## src/rtl/key_pkg.sv

```systemverilog
// Shared types and constants for the front-panel key scheduler.
package key_pkg;

    localparam int KEY_CODE_W = 3;

    typedef logic [KEY_CODE_W-1:0] key_code_t;

    localparam key_code_t KEY_NONE = 3'd0;
    localparam key_code_t KEY_E    = 3'd1;
    localparam key_code_t KEY_U    = 3'd2;
    localparam key_code_t KEY_D    = 3'd3;
    localparam key_code_t KEY_L    = 3'd4;
    localparam key_code_t KEY_R    = 3'd5;

    typedef enum logic [2:0] {
        ARM          = 3'd0,
        IDLE         = 3'd1,
        PRESS_WAIT   = 3'd2,
        HELD         = 3'd3,
        RELEASE_WAIT = 3'd4,
        EMIT         = 3'd5
    } key_state_e;

endpackage

```

## src/rtl/key_sync.sv

```systemverilog
// Two-flop synchronizer for one raw active-low key; resets to released (1).
import key_pkg::*;

module key_sync (
    input  logic clkin,
    input  logic rst,
    input  logic k_raw,
    output logic k_sync
);

    logic meta;

    // Double-register the asynchronous key level into the clkin domain.
    always_ff @(posedge clkin) begin
        if (rst) begin
            meta   <= 1'b1;
            k_sync <= 1'b1;
        end else begin
            meta   <= k_raw;
            k_sync <= meta;
        end
    end

endmodule

```

## src/rtl/key_event_scheduler.sv

```systemverilog
// Five-key scheduler sharing one debounce counter; one event per press+release.
// Optional auto-repeat for ku/kd is enabled by defining KEY_AUTOREPEAT_EN.
//
// state        | meaning
// -------------+-----------------------------------------------------------
// ARM          | after reset; wait for synchronizers to settle, all keys up
// IDLE         | no owner; pick highest-priority pressed key
// PRESS_WAIT   | owner low; count DEBOUNCE_CYCLES to confirm the press
// HELD         | press confirmed; wait for owner to rise (repeat timer here)
// RELEASE_WAIT | owner high; count DEBOUNCE_CYCLES to confirm the release
// EMIT         | release confirmed; key_evt is raised on the next cycle
import key_pkg::*;

module key_event_scheduler #(
    parameter int DEBOUNCE_CYCLES = 1000000,
    parameter int REPEAT_DELAY    = 25000000,
    parameter int REPEAT_PERIOD   = 10000000
) (
    input  logic                  clkin,
    input  logic                  rst,
    input  logic                  ke,
    input  logic                  ku,
    input  logic                  kd,
    input  logic                  kl,
    input  logic                  kr,
    output logic                  key_evt,
    output logic [KEY_CODE_W-1:0] key_code,
    output logic                  key_busy
);

    localparam logic [2:0] S_ARM          = ARM;
    localparam logic [2:0] S_IDLE         = IDLE;
    localparam logic [2:0] S_PRESS_WAIT   = PRESS_WAIT;
    localparam logic [2:0] S_HELD         = HELD;
    localparam logic [2:0] S_RELEASE_WAIT = RELEASE_WAIT;
    localparam logic [2:0] S_EMIT         = EMIT;

    localparam int               CNT_W    = $clog2(DEBOUNCE_CYCLES) + 1;
    localparam logic [CNT_W-1:0] CNT_LAST = CNT_W'(DEBOUNCE_CYCLES - 1);

    // Synchronizer outputs look released for two cycles after reset; ARM
    // must not trust them before that or a key held through reset leaks out.
    localparam logic [1:0] SETTLE_DONE = 2'd2;

    logic [4:0]       k_sync;
    logic [2:0]       state_q;
    logic [2:0]       state_d;
    logic [CNT_W-1:0] cnt_q;
    logic [1:0]       settle_q;
    key_code_t        owner;
    key_code_t        winner;
    logic             owner_lvl;
    logic             cnt_en;
    logic             fire_rpt;
    logic             rpt_fired;
    logic             evt_d;

    key_sync u_sync_e (.clkin(clkin), .rst(rst), .k_raw(ke), .k_sync(k_sync[0]));
    key_sync u_sync_u (.clkin(clkin), .rst(rst), .k_raw(ku), .k_sync(k_sync[1]));
    key_sync u_sync_d (.clkin(clkin), .rst(rst), .k_raw(kd), .k_sync(k_sync[2]));
    key_sync u_sync_l (.clkin(clkin), .rst(rst), .k_raw(kl), .k_sync(k_sync[3]));
    key_sync u_sync_r (.clkin(clkin), .rst(rst), .k_raw(kr), .k_sync(k_sync[4]));

    // Fixed-priority arbiter: ke > ku > kd > kl > kr.
    always_comb begin
        winner = KEY_NONE;
        if      (!k_sync[0]) winner = KEY_E;
        else if (!k_sync[1]) winner = KEY_U;
        else if (!k_sync[2]) winner = KEY_D;
        else if (!k_sync[3]) winner = KEY_L;
        else if (!k_sync[4]) winner = KEY_R;
    end

    // Level of the key currently being served; non-owners are invisible here.
    always_comb begin
        owner_lvl = 1'b1;
        case (owner)
            KEY_E:   owner_lvl = k_sync[0];
            KEY_U:   owner_lvl = k_sync[1];
            KEY_D:   owner_lvl = k_sync[2];
            KEY_L:   owner_lvl = k_sync[3];
            KEY_R:   owner_lvl = k_sync[4];
            default: owner_lvl = 1'b1;
        endcase
    end

    // Next-state logic.
    always_comb begin
        state_d = state_q;
        case (state_q)
            S_ARM: begin
                if (settle_q == SETTLE_DONE && (&k_sync)) state_d = S_IDLE;
            end
            S_IDLE: begin
                if (winner != KEY_NONE) state_d = S_PRESS_WAIT;
            end
            S_PRESS_WAIT: begin
                if (owner_lvl)              state_d = S_IDLE;
                else if (cnt_q == CNT_LAST) state_d = S_HELD;
            end
            S_HELD: begin
                if (owner_lvl) state_d = S_RELEASE_WAIT;
            end
            S_RELEASE_WAIT: begin
                if (!owner_lvl)             state_d = S_HELD;
                else if (cnt_q == CNT_LAST) state_d = rpt_fired ? S_IDLE : S_EMIT;
            end
            S_EMIT: begin
                state_d = S_IDLE;
            end
            default: state_d = S_ARM;
        endcase
    end

    assign cnt_en = (state_q == S_PRESS_WAIT && !owner_lvl) ||
                    (state_q == S_RELEASE_WAIT && owner_lvl);

    // State, owner latch, settle counter and the shared debounce counter.
    always_ff @(posedge clkin) begin
        if (rst) begin
            state_q  <= S_ARM;
            owner    <= KEY_NONE;
            cnt_q    <= '0;
            settle_q <= 2'd0;
        end else begin
            state_q <= state_d;
            if (state_q == S_IDLE && winner != KEY_NONE) owner <= winner;
            if (state_d != state_q) cnt_q <= '0;
            else if (cnt_en)        cnt_q <= cnt_q + CNT_W'(1);
            if (state_q == S_ARM) begin
                if (settle_q != SETTLE_DONE) settle_q <= settle_q + 2'd1;
            end else begin
                settle_q <= 2'd0;
            end
        end
    end

`ifdef KEY_AUTOREPEAT_EN
    localparam int RPT_MAX = (REPEAT_DELAY > REPEAT_PERIOD) ? REPEAT_DELAY : REPEAT_PERIOD;
    localparam int RPT_W   = $clog2(RPT_MAX + 1);

    logic [RPT_W-1:0] rpt_tmr;
    logic             rpt_key;

    assign rpt_key  = (owner == KEY_U) || (owner == KEY_D);
    assign fire_rpt = (state_q == S_HELD) && rpt_key && (rpt_tmr == '0);

    // Hold timer: armed during the press debounce so a release bounce back
    // into HELD continues the running schedule instead of restarting it.
    always_ff @(posedge clkin) begin
        if (rst) begin
            rpt_tmr   <= '0;
            rpt_fired <= 1'b0;
        end else if (state_q == S_PRESS_WAIT) begin
            rpt_tmr   <= RPT_W'(REPEAT_DELAY - 1);
            rpt_fired <= 1'b0;
        end else if (state_q == S_HELD && rpt_key) begin
            if (rpt_tmr == '0) begin
                rpt_tmr   <= RPT_W'(REPEAT_PERIOD - 1);
                rpt_fired <= 1'b1;
            end else begin
                rpt_tmr <= rpt_tmr - RPT_W'(1);
            end
        end
    end
`else
    localparam int unused_rpt_params = REPEAT_DELAY + REPEAT_PERIOD;

    assign fire_rpt  = 1'b0;
    assign rpt_fired = 1'b0;
`endif

    assign evt_d = (state_q == S_EMIT) || fire_rpt;

    // Registered event pulse; key_code only moves together with key_evt.
    always_ff @(posedge clkin) begin
        if (rst) begin
            key_evt  <= 1'b0;
            key_code <= KEY_NONE;
        end else begin
            key_evt <= evt_d;
            if (evt_d) key_code <= owner;
        end
    end

    assign key_busy = (state_q != S_IDLE);

endmodule
```

## config.mk

```make
export PLATFORM = ihp-sg13g2
export DESIGN_NAME = key_event_scheduler
export DESIGN_NICKNAME = d
export VERILOG_FILES = /design/src/rtl/key_pkg.sv /design/src/rtl/key_sync.sv /design/src/rtl/key_event_scheduler.sv
export SDC_FILE = /design/constraint.sdc
export NUM_CORES = 1
export LEC_CHECK = 0
export ABC_AREA = 1
export BUFFER_PORTS_ARGS = -buffer_cell sg13g2_buf_2
export CAP_MARGIN = 15
export CORE_MARGIN = 35
export CORE_UTILIZATION = 39
export CTS_CLUSTER_DIAMETER = 30
export DETAILED_ROUTE_END_ITERATION = 10
export GPL_ROUTABILITY_DRIVEN = 0
export PLACE_DENSITY = 0.58
export SETUP_SLACK_MARGIN = 0.2
export SLEW_MARGIN = 20
export SYNTH_ARGS = -nofsm -noshare
export SYNTH_HDL_FRONTEND = slang
export SYNTH_SLANG_ARGS = --single-unit
export TNS_END_PERCENT = 10
```

## constraint.sdc

```tcl
create_clock -name clkin -period 4.2 [get_ports clkin]
set_clock_uncertainty 0.1 [all_clocks]
set_input_delay 0.42 -clock clkin [delete_from_list [all_inputs] [get_ports clkin]]
set_output_delay 0.42 -clock clkin [all_outputs]
set_load 0.005 [all_outputs]
```

Yosys cells after proc, flatten, opt, wreduce, memory -nomap -nowiden. Cells that the tools add are included.

Logic and storage cells: 59. Memories: 0. Bits in read-only memories: 0. Output and inout bits: 5. Bits in latches: 0. Bits in registers: 43. RAM bits: 0.

Bitwise logic cells: 1. Div/mod/pow operators: 0. $add $sub $neg: 2. Equal/unequal tests: 15. Reduce and logical (&&, ||, !) cells: 11. Multipliers: 0. Order comparisons: 0. Shifts and indexed selects: 0. Mux-type cells: 14.

Operator list (count): two-way mux 3 bit (12); adder 21 x 1 -> 21 bit (second input constant) (1); == test 21 x 20 -> 1 bit (second input constant) (1); one-hot mux 3 bit (6 select lines) (1); == test 3 x 2 -> 1 bit (second input constant) (4); == test 3 bit (second input constant) (4); == test 3 x 1 -> 1 bit (second input constant) (2); one-hot mux 1 bit (5 select lines) (1); AND reduction 5 bit (1); logical AND 1 bit (4); OR reduction 2 bit (2); logical NOT 3 bit (1); inequality test 3 x 1 -> 1 bit (second input constant) (1); inequality test 3 bit (1); nonzero test 3 bit (1); adder 2 x 1 -> 2 bit (second input constant) (1); == test 2 bit (second input constant) (1); inequality test 2 bit (second input constant) (1); logical NOT 1 bit (1); logical OR 1 bit (1); NOT 1 bit (1).

Depth between registers and ports, before layout.
Depth in word-level cells: 10. Gate-level depth with buffers: 15. Depth with buffers taken out: 15.

Cells and area by module. Synthesis repeated with hierarchy kept, for this count alone.

Cells, all modules: 267. Area total of the unflattened synthesis: 4004.4 sq um.

Modules (own cells, without submodules): key_event_scheduler (instances 1, cells an instance 227, area an instance 3242.3 sq um); key_sync (instances 5, cells an instance 8, area an instance 152.4 sq um).

Worst setup path after synthesis. No wires, ideal clock.

Kind: reg-to-reg. From: register owner[0]. To: register cnt_q[20]. Setup time: 0.120 ns. Buffers on the path: 0. Data arrival time: 1.322 ns. Path slack: 2.658 ns. Period minus slack after synthesis: 1.542 ns. Stages on the path, launching flop included: 16. Data required time: 3.980 ns. Cell sequence: dfrbpq_1 -> inv_4 -> nand2_2 -> nand2_2 -> nand2_2 -> nand2_2 -> nor2b_2 -> nand2_2 -> nand2_2 -> nand4_1 -> nor3_2 -> nand3_1 -> nor3_2 -> nand2_2 -> nand2_1 -> nor2b_2.

Word-level cells in the longest chain between the ends: 6. Elaborated cells on any way between the ends: 16.

RTL lines: from (decl) (RTL line key_event_scheduler.sv:50) `key_code_t owner;`; from (signal assigned) (RTL line key_event_scheduler.sv:127) `if (state_q == S_IDLE && winner != KEY_NONE) owner <= winner;`; == test 3 bit (tied with other cells) (RTL line key_event_scheduler.sv:77) `case (owner)`; one-hot mux 1 bit (5 select lines) (*) (RTL line key_event_scheduler.sv:77); two-way mux 3 bit (on tied branches) (RTL line key_event_scheduler.sv:105, key_event_scheduler.sv:98, key_event_scheduler.sv:102); one-hot mux 3 bit (6 select lines) (RTL line key_event_scheduler.sv:90) `case (state_q)`; inequality test 3 bit (RTL line key_event_scheduler.sv:128) `if (state_d != state_q) cnt_q <= '0;`; OR reduction 2 bit (no source line); to (signal assigned) (RTL line key_event_scheduler.sv:129) `else if (cnt_en) cnt_q <= cnt_q + CNT_W'(1);`; to (decl) (RTL line key_event_scheduler.sv:48) `logic [CNT_W-1:0] cnt_q;`.

Mark *: on every way between the ends. The rest lies on a longest branch, timed or not. A chain may end at the register's enable or synchronous reset.

Worst setup path in the final report.
From: register state_q[0]. To: register cnt_q[1].

Word-level cells in the longest chain between the ends: 5. Elaborated cells on any way between the ends: 19.

RTL lines: from (decl) (RTL line key_event_scheduler.sv:46) `logic [2:0] state_q;`; from (signal assigned) (RTL line key_event_scheduler.sv:126) `state_q <= state_d;`; two-way mux 3 bit (on tied branches) (RTL line key_event_scheduler.sv:106, key_event_scheduler.sv:99); two-way mux 3 bit (on tied branches) (RTL line key_event_scheduler.sv:105, key_event_scheduler.sv:98); one-hot mux 3 bit (6 select lines) (RTL line key_event_scheduler.sv:90); inequality test 3 bit (RTL line key_event_scheduler.sv:128); OR reduction 2 bit (no source line).

Several ways; a longest one is shown, not always the timed one.

==> tab_implementation.tex <==
\begin{tabular}{lr}
\hline
Metric & Value \\
\hline
\multicolumn{2}{l}{\textbf{Status}} \\
Outcome & finished clean \\
\multicolumn{2}{l}{\textbf{Power}} \\
Net switching share of the total power & 0.153 \\
Power per cell area & 175 mW/mm\^{}2 \\
Part of the total power dissipated in combinational logic & 0.045 \\
Seq pwr share & 0.729 \\
Internal Power & 650 uW \\
Leakage power figure & 318 nW \\
Total power of the final layout & 767 uW \\
Switching power & 117 uW \\
Portion of total power attributed to the clock network & 0.227 \\
VDD IR-drop max & 2.03 mV \\
\multicolumn{2}{l}{\textbf{CTS}} \\
CTS tree & done \\
Hold-fix buffers at CTS & 0 \\
Buffers inserted during post-CTS setup optimization & 0 \\
Clock Root Buffer & buf\_4 \\
Htree depth & 3 \\
Post-cts repair resize count & 0 \\
Insertion delay to the later sink of the worst-skew pair & 0.23 ns \\
Clock net sink count & 43 \\
Clock-pin transition on the worst setup and hold timing paths & 0.04 ns \\
Clock buffer count from CTS & 9 \\
CTS Buffer Depth & 2 \\
\multicolumn{2}{l}{\textbf{GRT}} \\
Total global-route track usage & 0.0267 \\
Remaining global-route overflow & 0 \\
Via count of the first global-routing pass & 1590 \\
Maximum number of pins on one net before global-route repair & 9 \\
Number of antenna violations at the first check in global routing & 0 \\
First-pass GRT wire length & 8.65 mm \\
\multicolumn{2}{l}{\textbf{Synthesis}} \\
Warnings from Yosys & 1 \\
Portion of the post-synthesis area used by sequential elements & 0.553 \\
Post-Synthesis Cell Area & 0.00381 sq mm \\
Top post-synthesis cells by area & dfrbpq\_1 55\%, nor3\_1 6.2\%, nor2\_1 5.0\%, inv\_1 4.4\%, nand2\_1 3.8\% \\
Syn Inst Count & 241 \\
Flop and latch count out of synthesis & 43 \\
Yosys top cell area share & 0.553 \\
Cell type with the largest total area after synthesis & dfrbpq\_1 \\
Mean post-synth cell area & 15.8 sq um \\
Netlist cell types & 27 \\
\multicolumn{2}{l}{\textbf{STA}} \\
Share of the clock period used by the worst path & 0.452 \\
Final Hold Violating Endpoints & 0 \\
Number of max-fanout violations in the final report & 0 \\
Setup TNS & 0 ns \\
Peak clock frequency supported by timing & 526 MHz \\
Crit path time final & 1.90 ns \\
Max-slew violation count & 0 \\
Final worst-path setup slack & 2.30 ns \\
Setup Viol. Count Final & 0 \\
Relative max-transition margin & 0.813 \\
Worst hold-check slack & 0.167 ns \\
Transition at the pin with the smallest max-transition slack & 0.469 ns \\
Setup repair after global routing missed its margin & no \\
\multicolumn{2}{l}{\textbf{Finish}} \\
Layout Nets & 314 \\
Share of final-layout standard cells stronger than drive strength 1 & 0.145 \\
Area Overhead vs Synth & 15.0\% \\
Post-route core utilization & 0.471 \\
Post-route standard cell area excluding fillers & 0.00438 sq mm \\
Final Non-Filler Cells & 310 \\
Count of antenna diodes in the layout & 0 \\
\multicolumn{2}{l}{\textbf{Worst setup path}} \\
Worst setup EP type & register \\
Highest-delay cell along the critical path & dfrbpq\_1 \\
Endpoint required time on the critical path & 4.19 ns \\
CP peak stage delay & 0.21 ns \\
Type of origin of the critical path & register \\
Largest delay share family, worst path & buffers and inverters \\
CP cell instances & inv\_1 > nor3\_1 > inv\_1 > o21ai\_1 > a221oi\_1 > nand2\_1 > a21oi\_1 > nor2\_1 > nor2\_1 > inv\_2 > buf\_1 > buf\_1 > nor3\_1 \\
Critical path buffers and inverters & 5 \\
Critical Setup Path Class & reg2reg \\
Arrival time of the worst setup path & 1.89 ns \\
Worst Path Max Fanout & 8 \\
\multicolumn{2}{l}{\textbf{Routing}} \\
Mean number of vias per cell & 5.15 \\
Wirelength per Cell & 17.1 um \\
Total wire length after detailed routing & 5.30 mm \\
Violation count after the first detailed-routing iteration & 37 \\
ANT nets after route & 0 \\
Number of iterations in the first detailed-routing pass & 4 \\
Final routed DRC violation total & 0 \\
Via count of the routed design & 1595 \\
\multicolumn{2}{l}{\textbf{Placed design}} \\
Placed Instances & 296 \\
Minimum setup slack after placement & 2.32 ns \\
Total cell area at the placement stage & 0.00422 sq mm \\
Half-perimeter wire length after detailed placement & 4.09 mm \\
\# port buffers & 11 \\
\multicolumn{2}{l}{\textbf{Floorplanning}} \\
Width of the chip & 169 um \\
Die Ht & 169 um \\
Starting utilization of the core area & 0.409 \\
Rows & 25 \\
I/O pin cnt & 12 \\
Total die area & 0.0285 sq mm \\
TAP cells & 0 \\
Floorplan Core Area & 0.00930 sq mm \\
\multicolumn{2}{l}{\textbf{Min path}} \\
Type of the tightest min-delay check & reg2reg \\
\multicolumn{2}{l}{\textbf{Run}} \\
Max-cap violations & 0 \\
\hline
\end{tabular}
==> Yosys cell counts <==
master and n:
a21oi_1 14, a221oi_1 2, a22oi_1 1, and2_1 3
and3_1 2, buf_1 1, buf_4 1, dfrbpq_1 43
inv_1 31, inv_2 7, inv_4 1, nand2_1 20
nand2_2 10, nand2b_1 14, nand3_1 9, nand3b_1 1
nand4_1 5, nor2_1 26, nor2b_1 3, nor2b_2 2
nor3_1 26, nor3_2 4, nor4_1 2, nor4_2 1
o21ai_1 10, tiehi 1, xnor2_1 1
==> worst register-to-register path: stages (launching register included) <==
cell	delay, ns
dfrbpq_1	0.21
inv_1	0.10
nor3_1	0.10
inv_1	0.09
o21ai_1	0.06
a221oi_1	0.19
nand2_1	0.09
a21oi_1	0.10
nor2_1	0.05
nor2_1	0.18
inv_2	0.10
buf_1	0.13
buf_1	0.16
nor3_1	0.11
==> power groups by stage <==
stage / combinational (mW) / clock (mW) / sequential, mW
floorplan: 0.0264 / 0 / 0.565
global placement: 0.0336 / 0 / 0.566
detailed placement: 0.0340 / 0 / 0.566
CTS: 0.0342 / 0.183 / 0.559
global route: 0.0393 / 0.197 / 0.559
finish: 0.0342 / 0.174 / 0.559
==> logic make-up (layout without fill, tap and decap cells) <==
logic type                after synthesis  in the layout  synth area share
and+or+nand+nor                       128            128             0.307
DFF                                    43             43             0.553
buffers and inverters                  41             68            0.0663
AOI/OAI and AO/OA                      27             27            0.0677
other                                   1             43           0.00191
xor gates and xnor gates                1              1           0.00381
==> layout make-up <==
cell class | instances | area, sq um
clock buffer | 9 | 131
clock inverter | 5 | 27.2
fill | 580 | 4920
inverter | 39 | 230
multi-input combinational | 156 | 1440
sequential | 43 | 2110
tie | 43 | 312
timing repair buffer | 15 | 129
==> state kept, by name, summed over array words and instances, names as in the netlist, 2 cells and up <==
name / flops
cnt_q: 21
key_code: 3
owner: 3
state_q: 3
settle_q: 2
==> routing by layer <==
layer / vias to the layer above / wire length, um / global-route usage / part of all wire
Metal1: 912 / - / - / -
Metal2: 668 / 2930 / 0.0687 / 0.55
Metal3: 15 / 2310 / 0.0410 / 0.44
Metal4: 0 / 64 / 0 / 0.012
Metal5: - / 0 / 0 / 0
==> layout by cell type, fill, tap and decap left out <==
master and n:
nand4_1 5, nor4_1 2, nor2b_1 3, buf_4 9, nor3_2 4, and2_1 3
nor3_1 26, xnor2_1 1, inv_4 1, nor2b_2 2, and3_1 2, a221oi_1 2
tiehi 43, nand2_2 10, buf_2 11, nor4_2 1, nand2b_1 14, dfrbpq_1 43
buf_1 4, inv_2 7, nand3b_1 1, inv_1 36, nand2_1 20, nor2_1 26
o21ai_1 10, nand3_1 9, a22oi_1 1, a21oi_1 14
==> final timing paths <==
| check | from | endpoint | slack [ns] | cells after the start |
|---|---|---|---|---|
| max | state_q[0] | cnt_q[1] | 2.30 | 13 |
| min | u_sync_d.meta | u_sync_d.k_sync | 0.17 | 1 |
| max reg2reg | state_q[0] | cnt_q[1] | 2.30 | 13 |
| min reg2reg | u_sync_d.meta | u_sync_d.k_sync | 0.17 | 1 |
(Power assumes the default switching activity.)
